===== src/rtl/dda_param_loader_pkg.sv =====
// dda_param_loader_pkg: register map, ctrl bit positions, FSM states and lane helper
package dda_param_loader_pkg;

    localparam logic [2:0] A_IC1      = 3'd0;
    localparam logic [2:0] A_IC2      = 3'd1;
    localparam logic [2:0] A_VKM      = 3'd2;
    localparam logic [2:0] A_VDM      = 3'd3;
    localparam logic [2:0] A_DT       = 3'd4;
    localparam logic [2:0] A_STEPS    = 3'd5;
    localparam logic [2:0] A_PRESCALE = 3'd6;
    localparam logic [2:0] A_CTRL     = 3'd7;

    localparam int C_LOAD = 0;
    localparam int C_RUN  = 1;
    localparam int C_STOP = 2;
    localparam int C_CLR  = 3;

    typedef enum logic [1:0] {S_IDLE, S_INIT, S_RUN, S_DONE} state_t;

    // number of byte lanes in an n-bit operand
    function automatic int lane_count(input int n);
        return n / 8;
    endfunction

endpackage


===== src/rtl/dda_param_loader_sync_edge_det.sv =====
// sync_edge_det: two-flop synchronizer for a pin-level strobe plus rising-edge pulse
module sync_edge_det (
    input  logic clk,
    input  logic rst_n,
    input  logic d,
    output logic pulse
);

    logic s1, s2, s3;

    // s1/s2 resynchronize the pin, s3 remembers the previous synchronized level
    always_ff @(posedge clk or negedge rst_n) begin
        if (!rst_n) {s3, s2, s1} <= 3'b000;
        else        {s3, s2, s1} <= {s2, s1, d};
    end

    assign pulse = s2 & ~s3;

endmodule


===== src/rtl/dda_param_loader.sv =====
// dda_param_loader: host byte-write register file and en/rst_n sequencer for the dda core
module dda_param_loader
    import dda_param_loader_pkg::*;
#(
    parameter int N  = 16,
    parameter int ES = 2
) (
    input  logic         clk,
    input  logic         rst_n,
    input  logic [7:0]   data_in,
    input  logic [2:0]   addr,
    input  logic [1:0]   lane,
    input  logic         wr,
    output logic [N-1:0] ic1,
    output logic [N-1:0] ic2,
    output logic [N-1:0] vK_M,
    output logic [N-1:0] vD_M,
    output logic [N-1:0] dt,
    output logic         dda_en,
    output logic         dda_rst_n,
    output logic         busy,
    output logic         done,
    output logic         err
);

    localparam int LANES = lane_count(N);

    if (!(N == 8 || N == 16 || N == 32) || ES < 0) begin : g_bad_param
        $error("dda_param_loader: N must be 8, 16 or 32 and ES non-negative");
    end

    state_t         state, state_next;
    logic [N-1:0]   ops [5];
    logic [15:0]    steps, remaining;
    logic [7:0]     prescale, prediv;
    logic           pulse, lane_ok, drop, ok, is_ctrl;
    logic           c_load, c_run, c_stop, c_clr, tick, last;

    sync_edge_det u_wr_sync (
        .clk   (clk),
        .rst_n (rst_n),
        .d     (wr),
        .pulse (pulse)
    );

    // a lane is legal only if it lies inside the addressed register's width
    always_comb begin
        lane_ok = (addr <= A_DT)    ? (32'(lane) < LANES) :
                  (addr == A_STEPS) ? (lane <= 2'd1) : (lane == 2'd0);
    end

    assign drop    = pulse & (~lane_ok | ((addr != A_CTRL) & busy));
    assign ok      = pulse & ~drop;
    assign is_ctrl = ok & (addr == A_CTRL);
    assign c_load  = is_ctrl & data_in[C_LOAD];
    assign c_run   = is_ctrl & data_in[C_RUN];
    assign c_stop  = is_ctrl & data_in[C_STOP];
    assign c_clr   = is_ctrl & data_in[C_CLR];
    assign tick    = (state == S_RUN) && (prediv == 8'd0);
    assign last    = tick && (steps != 16'd0) && (remaining == 16'd1);

    assign ic1  = ops[0];
    assign ic2  = ops[1];
    assign vK_M = ops[2];
    assign vD_M = ops[3];
    assign dt   = ops[4];

    // byte-lane writes into operand, step count and prescale registers
    always_ff @(posedge clk or negedge rst_n) begin
        if (!rst_n) begin
            for (int i = 0; i < 5; i++) ops[i] <= '0;
            steps    <= '0;
            prescale <= '0;
        end else if (ok) begin
            for (int i = 0; i < 5; i++)
                for (int l = 0; l < LANES; l++)
                    if (addr == 3'(i) && lane == 2'(l)) ops[i][8*l +: 8] <= data_in;
            for (int l = 0; l < 2; l++)
                if (addr == A_STEPS && lane == 2'(l)) steps[8*l +: 8] <= data_in;
            if (addr == A_PRESCALE) prescale <= data_in;
        end
    end

    // sticky drop flag, cleared only by a CLR command
    always_ff @(posedge clk or negedge rst_n) begin
        if (!rst_n)     err <= 1'b0;
        else if (c_clr) err <= 1'b0;
        else if (drop)  err <= 1'b1;
    end

    // step and prescale counters, armed on entry to RUN
    always_ff @(posedge clk or negedge rst_n) begin
        if (!rst_n) begin
            remaining <= '0;
            prediv    <= '0;
        end else if (state != S_RUN && state_next == S_RUN) begin
            remaining <= steps;
            prediv    <= '0;
        end else if (tick) begin
            prediv <= prescale;
            if (steps != 16'd0) remaining <= remaining - 16'd1;
        end else if (state == S_RUN) begin
            prediv <= prediv - 8'd1;
        end
    end

    // FSM state register
    always_ff @(posedge clk or negedge rst_n) begin
        if (!rst_n) state <= S_IDLE;
        else        state <= state_next;
    end

    // FSM next state; STOP outranks LOAD, which outranks RUN
    always_comb begin
        state_next = state;
        case (state)
            S_IDLE, S_DONE:
                state_next = (c_load && !c_stop) ? S_INIT :
                             (c_run  && !c_stop) ? S_RUN  :
                             c_clr               ? S_IDLE : state;
            S_INIT:  state_next = S_IDLE;
            S_RUN:   state_next = c_stop ? S_IDLE : last ? S_DONE : S_RUN;
            default: state_next = S_IDLE;
        endcase
    end

    // FSM outputs; a STOP committing this cycle suppresses the pending pulse
    always_comb begin
        busy      = (state == S_INIT) || (state == S_RUN);
        done      = (state == S_DONE);
        dda_rst_n = (state != S_INIT);
        dda_en    = (state == S_INIT) || (tick && !c_stop);
    end

endmodule

===== config.mk =====
export PLATFORM = ihp-sg13g2
export DESIGN_NAME = dda_param_loader
export DESIGN_NICKNAME = d
export VERILOG_FILES = /design/src/rtl/dda_param_loader_pkg.sv /design/src/rtl/dda_param_loader_sync_edge_det.sv /design/src/rtl/dda_param_loader.sv
export SDC_FILE = /design/constraint.sdc
export NUM_CORES = 1
export LEC_CHECK = 0
export BUFFER_PORTS_ARGS = -buffer_cell sg13g2_buf_4
export CORE_MARGIN = 35
export CORE_UTILIZATION = 60
export DETAILED_ROUTE_END_ITERATION = 7
export PLACE_DENSITY = 0.91
export RECOVER_POWER = 50
export SETUP_SLACK_MARGIN = 0.3
export SYNTH_ARGS = -nofsm -noshare
export SYNTH_HDL_FRONTEND = slang
export SYNTH_SLANG_ARGS = --single-unit

===== constraint.sdc =====
create_clock -name clk -period 2.8 [get_ports clk]
set_clock_uncertainty 0.1 [all_clocks]
set_input_delay 0.56 -clock clk [delete_from_list [all_inputs] [get_ports clk]]
set_output_delay 0.56 -clock clk [all_outputs]
set_load 0.05 [all_outputs]

**Word-level counts from Yosys, hierarchy flattened**

Index checks and enable logic that the tools add are counted.

- $add $sub $neg: 2
- $lt $le $gt $ge: 3
- Equal/unequal tests: 16
- Mux-type cells: 16
- Bitwise logic cells: 13
- Reduce and logical (&&, ||, !) cells: 46

Operators by type and width:

| cell | count |
|---|---|
| 16-bit 2-to-1 mux | 3 |
| 2-bit AND reduction | 14 |
| 8-bit 2-to-1 mux | 3 |
| 1-bit logical AND | 19 |
| 16-bit by 1-bit == test with 1-bit output, second input constant | 1 |
| 16-bit nonzero test | 1 |
| 16-bit by 1-bit subtractor with 16-bit output, second input constant | 1 |
| 3-bit == test, second input constant | 4 |
| 1-bit bitwise AND | 9 |
| 8-bit zero test | 1 |
| 2-bit 2-to-1 mux | 4 |
| 8-bit by 1-bit subtractor with 8-bit output, second input constant | 1 |
| 2-bit == test, second input constant | 3 |
| 3-bit by 2-bit == test with 1-bit output, second input constant | 2 |
| 2-bit case mux with 3 select lines | 1 |
| 2-bit nonzero test | 3 |
| 1-bit 2-to-1 mux | 5 |
| 2-bit by 1-bit == test with 1-bit output, second input constant | 2 |
| 2-bit zero test | 2 |
| 3-bit by 1-bit == test with 1-bit output, second input constant | 1 |
| 3-bit <= comparator, second input constant | 1 |
| 3-bit zero test | 1 |
| 3-bit inequality test, second input constant | 1 |
| 1-bit inverter | 3 |
| 9 further kinds | 10 |

- Bits in registers: 134
- Bits of input ports: 16
- Word-level logic and storage cells: 116

**Longest topological paths before layout**

Gate-level depths: netlist (run 1).

- Depth after elaboration: 19
- Mapped depth: 9

**By module**

Synthesis (run 1) repeated with hierarchy kept, for this count alone.

- Cells, all modules: 478
- Area total of the unflattened synthesis: 10868.1 um^2

By module, submodules not included:

| module | times used | cells an instance | area an instance (um^2) | sequential area each (um^2) |
|---|---|---|---|---|
| dda_param_loader | 1 | 474 | 10708.5 | 6417.5 |
| sync_edge_det | 1 | 4 | 159.7 | 147.0 |

**Worst setup path after synthesis (run 1)**

Ideal clock, no wire load.

- Path kind: input to output
- Start point: in addr[1]
- End point: out dda_en
- Data arrival time: 1.299 ns
- Path slack: 0.841 ns
- Stages: 5
- Buffers on the path: 1
- Cell sequence: buf_8 nand2_2 nor4_2 and2_1 o21ai_1

- Longest elaborated chain between the ends: 13
- Elaborated cells between the ends (all ways): 17

Ends and longest elaborated chain:

| element | line | text |
|---|---|---|
| from (decl) | dda_param_loader.sv:11 | `input logic [2:0] addr,` |
| branches (longest 8 deep; another with 3-bit <= comparator) | -- |  |
| 1-bit bitwise AND (*) | dda_param_loader.sv:54 | `assign is_ctrl = ok & (addr == A_CTRL);` |
| 1-bit bitwise AND (*) | dda_param_loader.sv:57 | `assign c_stop = is_ctrl & data_in[C_STOP];` |
| 1-bit zero test (*) | dda_param_loader.sv:132 | `dda_en = (state == S_INIT) \|\| (tick && !c_stop);` |
| 1-bit logical AND (*) | dda_param_loader.sv:132 |  |
| 1-bit logical OR (*) | dda_param_loader.sv:132 |  |
| to (decl) | dda_param_loader.sv:19 | `output logic dda_en,` |

Every way passes the cells marked *.

**Final worst setup path (run 1)**

- Start point: in addr[2]
- End point: out dda_en

The elaborated chain is that of the path after synthesis.

==> key figures, run 1 <==
Worst setup path
  – Class of the most critical setup path: in2out
  – Total buffers and inverters traversed by the critical path: 2
  – List of cells traversed by the critical path: buf_4 > nand3b_1 > nor4_1 > and2_1 > o21ai_1 > buf_4
  – Cell occurring most often along the worst timing path: sg13g2_buf_4
  – Kind of cell with the highest combined delay on the critical path: simple AND/OR/NAND/NOR gates
  – Data arrival time of the critical path: 1820 ps
  – Critical Path Stages: 6
  – Kind of end point of the critical path: output pin
  – Required time of the worst setup path: 2140 ps
  – Worst reg-to-reg path cell count: 7
  – Reg-to-reg setup timing slack: 560 ps
  – Max Fanout on Critical Path: 6
  – Worst-path cell with the longest stage delay: sg13g2_nor4_1
  – Critical Path Start Type: primary input
  – Crit path largest cell delay: 570 ps

Logic synthesis
  – Combinational family with the most area after synthesis: multiplexers
  – Synthesized net count: 454
  – Synth unique cells: 32
  – Share of synthesized area spent on multiplexers: 0.210
  – Xor and xnor area share after synthesis: 0.0178
  – Post-synthesis compound-gate area fraction: 0.0248
  – Register bit total from synthesis: 134
  – Number of warnings printed during yosys synthesis: 1
  – Cell type with the highest aggregate area in the netlist: sg13g2_dfrbpq_1
  – Sequential element share of the synthesized area: 0.618
  – Synthesized area per cell: 24.2 um2
  – Top cells by area, synth: sg13g2_dfrbpq_1, sg13g2_mux2_1, sg13g2_mux2_2, sg13g2_buf_1, sg13g2_nand2_1
  – Share of Yosys cell area claimed by the top area cell type: 0.618
  – Number of instances in the synthesized netlist: 438
  – Synth Cell Area: 10,600 um2
  – Area share of and/or/nand/nor cells after synthesis: 0.0895

STA
  – Hold Violations, Final: 0
  – Rel. slew slack: 0.727
  – Peak Freq: 404 MHz
  – Final setup violation count: 0
  – Post-layout minimum cycle time: 2480 ps
  – PnR worst setup slack: 323 ps
  – Transition time of the tightest slew-check pin: 683 ps
  – Max-fanout violation count: 1
  – Final slew viol count: 0
  – Final worst-path cycle share: 0.885
  – Setup TNS: 0 ps
  – Unrepaired setup endpoints after global routing: false

Die
  – Die Outline Area: 41,200 um2
  – Starting density of the core: 0.621
  – DIE HEIGHT: 203 um
  – Number of top-level design ports: 101
  – Die extent in x: 203 um
  – Core Rows: 34
  – # Taps: 0
  – Total core area: 17,100 um2

Route
  – Antenna violation net count after detailed routing: 0
  – 1st-iter DRT viols: 222
  – Total vias in the final route: 4,151
  – Number of remaining DRC errors: 0
  – Post-DR vias/cell: 6.93
  – First-pass DRT Iterations: 4
  – Post-detailed-routing wire length: 24,200 um
  – Routed len/inst: 40.5 um

Layout
  – Layout net count: 611
  – Layout area overhead: 18.5%
  – Fraction of final layout cells with drive strength greater than 1: 0.205
  – Filler cell count: 608
  – Number of antenna cells inserted: 0

Pwr
  – Share of power burned in combinational logic: 0.187
  – Total power of the final layout: 5.79 mW
  – Switching share of power: 0.240
  – Sequential Power Share: 0.570
  – Pleak: 396 nW
  – P_int: 4.40 mW
  – Clock network fraction of design power: 0.242
  – Net Switching: 1.39 mW
  – Power per cell area: 461 nW/um2
  – Worst IR Drop VDD: 2.47 mV

Clocking
  – Total of hold buffers inserted after clock tree synthesis: 0
  – Post-CTS setup buffer count: 0
  – CTS tree: built
  – Clk slew on worst S/H paths: 40 ps
  – H-tree level count: 5
  – Number of buffers created by CTS: 49
  – Worst-case clock buffer depth: 3
  – Post-CTS Resized: 0
  – Worst-Skew Late Latency: 430 ps
  – Library cell used as clock root buffer: sg13g2_buf_4
  – Clock tree sinks: 134

Place
  – Count of port buffers added during placement: 100
  – Post-Place Worst Slack: 501 ps
  – Placed wire-length estimate after detailed placement: 17,400 um
  – Gp weighted congestion: 0.546

Global route
  – Maximum number of pins on one net before global-route repair: 17
  – Aggregate global-route resource usage: 0.0766
  – First-pass GRT wire length: 35,300 um
  – GRT Residual Overflow: 0
  – Number of global-route vias before repair: 4,267
  – Antenna violations before repair: 0

Status
  – Run status: complete, but fails checks
  – Violations in the final reports: max-fanout violations

Job
  – Reported max-cap violation count: 0

Min path
  – Number of cells on the worst hold path: 0
  – Class of the tightest hold or removal check: reg2reg
## power by group through the flow
| stage | Clock [mW] | Sequential [mW] | Combinational (mW) |
|---|---|---|---|
| after CTS | 1.40 | 3.31 | 1.15 |
| after global placement | 0 | 3.31 | 1.10 |
| after detailed placement | 0 | 3.32 | 1.13 |
| after floorplan | 0 | 3.55 | 0.462 |
| final | 1.40 | 3.30 | 1.08 |
| after global routing | 1.49 | 3.33 | 1.16 |
## cell usage after synthesis
cell,count
sg13g2_a21o_1,2
sg13g2_a21oi_1,10
sg13g2_a21oi_2,1
sg13g2_a221oi_1,1
sg13g2_and2_1,5
sg13g2_and3_1,1
sg13g2_and4_1,1
sg13g2_buf_1,20
sg13g2_buf_16,1
sg13g2_buf_2,9
sg13g2_buf_8,5
sg13g2_dfrbpq_1,134
sg13g2_inv_1,6
sg13g2_mux2_1,114
sg13g2_mux2_2,8
sg13g2_nand2_1,18
sg13g2_nand2_2,2
sg13g2_nand2b_1,10
sg13g2_nand3_1,6
sg13g2_nand3b_1,2
sg13g2_nand4_1,4
sg13g2_nor2_1,17
sg13g2_nor2b_1,10
sg13g2_nor3_1,8
sg13g2_nor4_1,10
sg13g2_nor4_2,3
sg13g2_o21ai_1,13
sg13g2_or2_1,1
sg13g2_or3_1,1
sg13g2_or4_1,2
sg13g2_xnor2_1,6
sg13g2_xor2_1,7
## area by class of cell
cell class	count	area, um2	area share
Sequential cell	134	6560	0.522
Inverter	6	32.7	0.00260
Clock inverter	6	32.7	0.00260
Multi-Input combinational cell	263	3620	0.288
Timing Repair Buffer	141	1470	0.117
Clock buffer	49	856	0.0681
## registers in the layout, indices dropped and copies added (netlist names), 2 cells and up
signal	flops
dt	16
ic1	16
ic2	16
remaining	16
steps	16
vD_M	16
vK_M	16
prediv	8
prescale	8
state	2
## metrics by stage
step / std cells / utilization / instance area (um2) / hold slack, ps
finish: 599 / 0.736 / 12600 / 100
global route: 599 / 0.736 / 12600 / 106
CTS: 599 / 0.753 / 12900 / 105
detailed placement: 544 / 0.701 / 12000 / 95.2
global placement: 544 / 0.701 / 12000 / 85.9
floorplan: 438 / - / 10600 / 83.6
## layout by cell type (no fill, tap or decap)
cell type,count
sg13g2_nor3_1,8
sg13g2_or4_1,2
sg13g2_nor4_2,2
sg13g2_nand3_1,6
sg13g2_a21o_1,2
sg13g2_nand2_2,2
sg13g2_o21ai_1,13
sg13g2_xor2_1,7
sg13g2_buf_8,16
sg13g2_nor2_1,17
sg13g2_dfrbpq_1,134
sg13g2_nor4_1,11
sg13g2_and2_1,5
sg13g2_inv_1,12
sg13g2_nand2b_1,10
sg13g2_mux2_2,8
sg13g2_nand4_1,4
sg13g2_nand3b_1,2
sg13g2_or3_1,1
sg13g2_a221oi_1,1
sg13g2_a21oi_2,1
sg13g2_dlygate4sd2_1,1
sg13g2_and3_1,1
sg13g2_nand2_1,18
sg13g2_nor2b_1,10
sg13g2_mux2_1,114
sg13g2_buf_4,94
sg13g2_or2_1,1
sg13g2_and4_1,1
sg13g2_xnor2_1,6
sg13g2_a21oi_1,10
sg13g2_buf_1,79
## worst paths after layout
path / end / start
worst max-delay path: dda_en / addr[2]
max in group asynchronous: prescale[6] / rst_n
worst min-delay path: u_wr_sync.s2 / u_wr_sync.s1
min in group asynchronous: ic1[14] / rst_n
worst max register to register: remaining[12] / u_wr_sync.s2
worst min register to register: u_wr_sync.s2 / u_wr_sync.s1
## cells by family after synthesis
kind of cell / Yosys count
AO/OA/AOI/OAI: 27
XOR/XNOR: 13
buffers and inverters: 41
flip-flops: 134
multiplexers: 122
AND/OR/NAND/NOR: 101
## metal layers
metal,wire length [um],vias to the layer above,track usage
Metal5,0,-,0
Metal2,13200,2042,0.199
Metal4,965,0,0.00282
Metal1,-,1952,-
Metal3,10000,157,0.114
(Power assumes the default switching activity.)
==> run 2, diff against run 1 <==
--- a/config.mk
+++ b/config.mk
@@ -5,11 +5,12 @@
 export SDC_FILE = /design/constraint.sdc
 export NUM_CORES = 1
 export LEC_CHECK = 0
+export ABC_AREA = 1
 export BUFFER_PORTS_ARGS = -buffer_cell sg13g2_buf_4
-export CORE_MARGIN = 35
-export CORE_UTILIZATION = 60
+export CORE_MARGIN = 18
+export CORE_UTILIZATION = 61
 export DETAILED_ROUTE_END_ITERATION = 7
-export PLACE_DENSITY = 0.91
+export PLACE_DENSITY = 0.92
 export RECOVER_POWER = 50
 export SETUP_SLACK_MARGIN = 0.3
 export SYNTH_ARGS = -nofsm -noshare
==> run 2 against run 1 <==
The flow still finishes with violations (max-fanout violations). Utilization increased by 1.2 points. Count of clock-buffer cells in the layout unchanged. Design area increased by 5.7%. Largest cell class unchanged. Synthesized cell count increased by 51%. Worst hold slack improved by 1.2 ps. Highest routed layer is now Metal5. Total power decreased by 9.7%. Largest power group unchanged. Non-clock buffer count increased by 33.
==> key figures, run 2 <==
Pwr
  – Net Switching: 1.16 mW (-16%)
  – Sequential Power Share: 0.590 (+0.020)
  – Clock network fraction of design power: 0.273 (+0.031)
  – Share of power burned in combinational logic: 0.136 (-0.051)
  – Switching share of power: 0.223 (-0.0176)
  – Power per cell area: 393 nW/um2 (-15%)
  – Worst IR Drop VDD: 7.87 mV (+220%)
  – Pleak: 390 nW (-1.6%)
  – P_int: 4.07 mW (-7.6%)

Worst setup path
  – Data arrival time of the critical path: 1680 ps (-140 ps)
  – Class of the most critical setup path: in2out
  – Worst flop-to-flop path endpoint: remaining[15]
  – Worst-path cell with the longest stage delay: sg13g2_nor3_2
  – Worst reg-to-reg path cell count: 13 (+6)
  – Crit path largest cell delay: 230 ps (-340 ps)
  – Critical Path Start Type: primary input
  – Reg-to-reg setup timing slack: 660 ps (+100 ps)
  – Required time of the worst setup path: 2140 ps (about the same)
  – Kind of end point of the critical path: output pin
  – Max Fanout on Critical Path: 8 (+2)
  – List of cells traversed by the critical path: buf_4 > inv_1 > nor2_2 > nor2_1 > nor3_2 > nand3_1 > nand2_1 > nand2_1 > buf_4
  – R2r startpoint: state[0]

Layout
  – Fraction of final layout cells with drive strength greater than 1: 0.165 (-0.0406)
  – Post-layout utilization of the core: 0.748 (+0.0116)
  – Number of antenna cells inserted: 0 (unchanged)
  – Layout net count: 868 (+42%)
  – Commonest cells after routing, fill and taps aside: sg13g2_nand2_1, sg13g2_dfrbpq_1, sg13g2_o21ai_1
  – Most common cell after layout, fill and taps aside: sg13g2_nand2_1
  – Final cell count without fillers: 856 (+43%)
  – Layout area overhead: 19.7%

Clocking
  – Total of hold buffers inserted after clock tree synthesis: 0 (unchanged)
  – H-tree level count: 5 (unchanged)
  – Worst-case clock buffer depth: 3 (unchanged)
  – Library cell used as clock root buffer: sg13g2_buf_4
  – Post-CTS setup buffer count: 0 (unchanged)
  – Clk slew on worst S/H paths: 40 ps (about the same)
  – Post-CTS Resized: 0 (unchanged)
  – CTS tree: built
  – Worst-Skew Late Latency: 420 ps (about the same)
  – Number of buffers created by CTS: 49 (unchanged)
  – Clock tree sinks: 134 (unchanged)

Logic synthesis
  – Register bit total from synthesis: 134 (unchanged)
  – Synth unique cells: 28 (-13%)
  – Synth Cell Area: 11,100 um2 (+4.6%)
  – Share of Yosys cell area claimed by the top area cell type: 0.591 (-0.0273)
  – Number of warnings printed during yosys synthesis: 1 (unchanged)
  – Sequential element share of the synthesized area: 0.591 (-0.0273)
  – Cell type with the highest aggregate area in the netlist: sg13g2_dfrbpq_1
  – Top cells by area, synth: sg13g2_dfrbpq_1, sg13g2_nand2_1, sg13g2_o21ai_1, sg13g2_inv_1, sg13g2_nand2_2
  – Leading cell types by count after synthesis: sg13g2_nand2_1, sg13g2_dfrbpq_1, sg13g2_o21ai_1
  – Number of instances in the synthesized netlist: 662 (+51%)
  – Synthesized net count: 678 (+49%)
  – Synthesized area per cell: 16.8 um2 (-31%)
  – Dominant register cell in the synthesized netlist: sg13g2_dfrbpq_1
  – Most instantiated library cell after synthesis: sg13g2_nand2_1

Status
  – Run status: complete, but fails checks
  – Violations in the final reports: max-fanout violations

Route
  – Antenna violation net count after detailed routing: 0 (unchanged)
  – Total vias in the final route: 5,834 (+41%)
  – Number of remaining DRC errors: 0 (unchanged)
  – First-pass DRT Iterations: 4 (unchanged)
  – Post-DR vias/cell: 6.82 (-1.7%)
  – Post-detailed-routing wire length: 26,700 um (+10%)
  – Routed len/inst: 31.2 um (-23%)
  – 1st-iter DRT viols: 370 (+67%)

Die
  – # Taps: 0 (unchanged)
  – DIE HEIGHT: 171 um (-16%)
  – Core Rows: 35 (+2.9%)
  – Die Outline Area: 29,200 um2 (-29%)
  – Total core area: 17,800 um2 (+4.1%)
  – Die extent in x: 171 um (-16%)
  – Number of top-level design ports: 101 (unchanged)
  – Starting density of the core: 0.625 (+0.00333)

STA
  – Hold Violations, Final: 0 (unchanged)
  – Final setup violation count: 0 (unchanged)
  – Transition time of the tightest slew-check pin: 331 ps (-353 ps)
  – PnR worst setup slack: 457 ps (+134 ps)
  – Peak Freq: 427 MHz (+5.7%)
  – Final worst-path cycle share: 0.837 (-0.0478)
  – Unrepaired setup endpoints after global routing: false
  – Max-fanout violation count: 1 (unchanged)
  – Rel. slew slack: 0.868 (+0.141)
  – Final slew viol count: 0 (unchanged)
  – Post-layout minimum cycle time: 2340 ps (-134 ps)
  – Setup TNS: 0 ps (unchanged)

Min path
  – Class of the tightest hold or removal check: reg2reg
  – Worst Hold Launch: u_wr_sync.s1
  – Number of cells on the worst hold path: 0 (unchanged)
  – Endpoint of the worst hold path: u_wr_sync.s2

Global route
  – Maximum number of pins on one net before global-route repair: 17 (unchanged)
  – Antenna violations before repair: 0 (unchanged)
  – First-pass GRT wire length: 40,700 um (+15%)
  – GRT Residual Overflow: 0 (unchanged)
  – Number of global-route vias before repair: 5,576 (+31%)
  – Aggregate global-route resource usage: 0.124 (+0.0471)

Place
  – Placed wire-length estimate after detailed placement: 17,700 um (+1.8%)
  – Count of port buffers added during placement: 100 (unchanged)
  – Gp weighted congestion: 0.561 (+2.7%)
  – Number of placed instances, taps included: 798 (+47%)
  – Post-Place Worst Slack: 427 ps (-74.1 ps)

Job
  – Reported max-cap violation count: 0 (unchanged)
==> run 2: cell count changes in the layout (fill, tap and decap cells not counted), moves of 6 or more <==
cell / before / now
sg13g2_buf_1: 79 / 112
sg13g2_inv_1: 12 / 51
sg13g2_mux2_1: 114 / 0
sg13g2_mux2_2: 8 / 0
sg13g2_nand2_1: 18 / 172
sg13g2_nand2_2: 2 / 21
sg13g2_nand2b_1: 10 / 4
sg13g2_nand3_1: 6 / 25
sg13g2_nand4_1: 4 / 18
sg13g2_o21ai_1: 13 / 124
==> run 2: worst max-delay path by stage <==
stage               from       endpoint  slack [ps]  cells after the start
2_1_floorplan    addr[1]         dda_en         700                      8
3_3_place_gp     addr[0]   remaining[8]         550                     15
3_5_place_dp     addr[0]  remaining[15]         430                     15
4_1_cts        prediv[0]         dda_en         420                      8
5_1_grt         state[0]         dda_en         360                      7
6_report         addr[0]         dda_en         460                      9
==> run 2: final cells by class <==
type	count	area, um2
Inverter	48	270
Sequential cell	134	6560
Clock buffer	49	856
Multi-Input combinational cell	445	3860
Clock inverter	6	32.7
Fill cell	675	4490
Timing Repair Buffer	174	1710
==> run 2: layer usage <==
layer	GRT usage	share of wire	wire length, um
Metal5	0.000123	0.0016	44
Metal4	0.00783	0.073	1960
Metal3	0.176	0.41	11000
Metal2	0.330	0.51	13700
==> run 2: critical path: cells and delay by family <==
| family | cells | cell delay (ps) |
|---|---|---|
| buffers and inverters | 3 | 270 |
| and+or+nand+nor | 6 | 850 |
==> run 2: power by group through the flow <==
stage,logic (mW),clock network (mW),registers (mW)
after detailed placement,0.707,0,3.11
after global routing,0.788,1.52,3.11
final,0.714,1.43,3.09
after CTS,0.720,1.41,3.08
after global placement,0.676,0,3.10
after floorplan,0.426,0,3.15
==> run 2: per-stage QoR <==
step / cell area [um2] / hold WS, ps / total power, mW
6_report: 13300 / 102 / 5.23
5_1_grt: 13300 / 103 / 5.41
3_5_place_dp: 12700 / 84.2 / 3.82
2_1_floorplan: 11100 / 83.6 / 3.58
4_1_cts: 13600 / 99.1 / 5.22
3_3_place_gp: 12700 / 87.3 / 3.77
==> run 2: kinds of logic after synthesis <==
group	synth area share
AO/OA/AOI/OAI	0.119
XOR/XNOR	0.00784
buffers and inverters	0.0616
flip-flops	0.591
AND/OR/NAND/NOR	0.220
==> run 3, diff against run 2 <==
--- a/config.mk
+++ b/config.mk
@@ -8,9 +8,9 @@
 export ABC_AREA = 1
 export BUFFER_PORTS_ARGS = -buffer_cell sg13g2_buf_4
 export CORE_MARGIN = 18
-export CORE_UTILIZATION = 61
+export CORE_UTILIZATION = 56
 export DETAILED_ROUTE_END_ITERATION = 7
-export PLACE_DENSITY = 0.92
+export PLACE_DENSITY = 0.85
 export RECOVER_POWER = 50
 export SETUP_SLACK_MARGIN = 0.3
 export SYNTH_ARGS = -nofsm -noshare
==> constraint.sdc (replaced) <==
create_clock -name clk -period 2.2 [get_ports clk]
set_clock_uncertainty 0.1 [all_clocks]
set_input_delay 0.44 -clock clk [delete_from_list [all_inputs] [get_ports clk]]
set_output_delay 0.44 -clock clk [all_outputs]
set_load 0.05 [all_outputs]
==> run 3 against run 2 <==
The flow still finishes with violations (max-fanout violations). Design area up 6.9%. Critical endpoint is now remaining[14]. Critical path type is now reg2reg. Sequential power increased by 27%. Total power is 52% higher. Global-route usage is 0.89 points lower.
==> key figures, run 3 (synthesis results as in run 2) <==
Die
  – Total core area: 19,600 um2 (+10%)
  – Number of top-level design ports: 101 (unchanged)
  – Die Outline Area: 31,300 um2 (+7.0%)
  – DIE HEIGHT: 177 um (+3.4%)
  – # Taps: 0 (unchanged)
  – Core Rows: 37 (+5.7%)
  – Die extent in x: 177 um (+3.4%)
  – Starting density of the core: 0.567 (-0.0581)

Route
  – Post-DR vias/cell: 6.60 (-3.1%)
  – 1st-iter DRT viols: 559 (+51%)
  – Routed len/inst: 29.8 um (-4.3%)
  – Antenna violation net count after detailed routing: 0 (unchanged)
  – Total vias in the final route: 5,842 (+0.14%)
  – Routed Metal4 length: 2080 um (+6.2%)
  – WL Metal3: 10,600 um (-3.6%)
  – Number of remaining DRC errors: 0 (unchanged)
  – Routed length on Metal2: 13,700 um (about the same)
  – First-pass DRT Iterations: 5 (+1)
  – Post-detailed-routing wire length: 26,400 um (-1.1%)

Worst setup path
  – R2r startpoint: prediv[0]
  – Critical Path Start Type: flip-flop
  – Cell occurring most often along the worst timing path: sg13g2_nand3_1
  – Worst-path cell with the longest stage delay: sg13g2_dfrbpq_2
  – Kind of cell with the highest combined delay on the critical path: simple AND/OR/NAND/NOR gates
  – List of cells traversed by the critical path: nor2_2 > nand3_1 > nor3_2 > nand3_1 > nor2_2 > buf_1 > nand4_1 > nand3_1 > buf_2 > buf_2 > nand3_1 > nand2_1
  – Timing startpoint of the critical path: prediv[0]
  – Class of the most critical setup path: reg2reg
  – Total buffers and inverters traversed by the critical path: 3 (unchanged)
  – Max Fanout on Critical Path: 8 (unchanged)
  – Crit path largest cell delay: 190 ps (-40 ps)
  – Required time of the worst setup path: 2340 ps (+200 ps)
  – Data arrival time of the critical path: 2000 ps (+320 ps)
  – Kind of end point of the critical path: flip-flop

Layout
  – Filler cell count: 773 (+15%)
  – Layout area overhead: 27.9%
  – Area used by multi-input combinational logic: 3880 um2 (+0.66%)
  – Fraction of final layout cells with drive strength greater than 1: 0.184 (+0.0195)
  – Layout net count: 897 (+3.3%)
  – Final cell count without fillers: 885 (+3.4%)
  – Number of antenna cells inserted: 0 (unchanged)
  – Commonest cells after routing, fill and taps aside: sg13g2_nand2_1, sg13g2_buf_1, sg13g2_dfrbpq_1
  – Total area of sequential cells: 6570 um2 (+0.14%)
  – Most common cell after layout, fill and taps aside: sg13g2_nand2_1

Place
  – Placed wire-length estimate after detailed placement: 18,000 um (+1.5%)
  – Number of placed instances, taps included: 802 (+0.50%)
  – Count of port buffers added during placement: 100 (unchanged)
  – Post-Place Worst Slack: 37.2 ps (-389 ps)
  – Gp weighted congestion: 0.570 (+1.7%)

STA
  – PnR worst setup slack: 347 ps (-110 ps)
  – Peak Freq: 540 MHz
  – Final slew viol count: 0 (unchanged)
  – Final worst-path cycle share: 0.842
  – Transition time of the tightest slew-check pin: 407 ps (+76.1 ps)
  – Max-fanout violation count: 1 (unchanged)
  – Hold Violations, Final: 0 (unchanged)
  – Post-layout minimum cycle time: 1850 ps
  – Setup TNS: 0 ps (unchanged)
  – Final setup violation count: 0 (unchanged)
  – Rel. slew slack: 0.838 (-0.0304)
  – Unrepaired setup endpoints after global routing: true

Clocking
  – Clock tree sinks: 134 (unchanged)
  – Number of buffers created by CTS: 49 (unchanged)
  – Worst-Skew Late Latency: 370 ps (-50 ps)
  – Worst-case clock buffer depth: 3 (unchanged)
  – CTS tree: built
  – H-tree level count: 5 (unchanged)
  – Library cell used as clock root buffer: sg13g2_buf_8
  – Clk slew on worst S/H paths: 20 ps (-20 ps)

Pwr
  – Worst IR Drop VDD: 6.62 mV (-16%)
  – Pleak: 470 nW (+20%)
  – Power per cell area: 561 nW/um2 (+43%)

Min path
  – Worst Hold Launch: wr
  – Class of the tightest hold or removal check: in2reg

Global route
  – First-pass GRT wire length: 40,700 um (about the same)
  – Aggregate global-route resource usage: 0.115 (-0.00892)
  – GRT Residual Overflow: 0 (unchanged)
  – Antenna violations before repair: 0 (unchanged)
  – Maximum number of pins on one net before global-route repair: 17 (unchanged)
  – Number of global-route vias before repair: 5,726 (+2.7%)

Status
  – Run status: complete, but fails checks
  – Violations in the final reports: max-fanout violations

Job
  – Reported max-cap violation count: 0 (unchanged)
==> run 3: layer usage <==
metal,vias up,track usage,share of wire
Metal4,8,0.0113,0.079
Metal5,-,0,0.0014
Metal2,2788,0.305,0.52
Metal3,308,0.161,0.40
Metal1,2738,-,-
==> run 3: cell type report <==
cell class | count | share of cell area
multi-input combinational | 445 | 0.273
inverter | 48 | 0.0190
clock inverter | 6 | 0.00230
sequential | 134 | 0.463
timing repair buffer | 203 | 0.137
clock buffer | 49 | 0.106
==> run 3: power by group <==
| part | total (mW) | internal [mW] | switching, mW |
|---|---|---|---|
| combinational | 0.979 | 0.375 | 0.605 |
| sequential | 3.93 | 3.76 | 0.176 |
| clock | 3.06 | 2.16 | 0.896 |
==> run 3: per-stage QoR <==
| stage | hold slack [ps] | power (mW) | utilization | instance area (um2) |
|---|---|---|---|---|
| finish | 82.9 | 7.97 | 0.725 | 14200 |
| global route | 84.1 | 8.22 | 0.725 | 14200 |
| CTS | 67.5 | 7.97 | 0.735 | 14400 |
| detailed placement | 95.7 | 4.87 | 0.648 | 12700 |
| global placement | 89.5 | 4.81 | 0.648 | 12700 |
| floorplan | 83.6 | 4.56 | - | 11100 |
==> run 3: what timing repair did <==
item,in CTS,in global routing
endpoints found under the setup margin,70,23
hold buffers,0,0
setup buffers,20,8
pin swaps,10,11
gates resized for setup,10,10
==> run 3: final timing paths <==
| kind | slack [ps] | depth (start not counted) | endpoint |
|---|---|---|---|
| setup / recovery | 350 | 12 | remaining[14] |
| hold / removal | 80 | 1 | u_wr_sync.s1 |
| setup reg to reg | 350 | 12 | remaining[14] |
| hold reg to reg | 100 | 0 | u_wr_sync.s2 |
| max in group asynchronous | 1080 | 3 | prediv[0] |
| min in group asynchronous | 350 | 1 | dt[11] |
==> run 3: worst reg2reg max path: stages, from the launching register on <==
cell	delay, ps
sg13g2_dfrbpq_2	190
sg13g2_nor2_2	70
sg13g2_nand3_1	120
sg13g2_nor3_2	120
sg13g2_nand3_1	160
sg13g2_nor2_2	90
sg13g2_buf_1	150
sg13g2_nand4_1	170
sg13g2_nand3_1	120
sg13g2_buf_2	140
sg13g2_buf_2	140
sg13g2_nand3_1	110
sg13g2_nand2_1	60
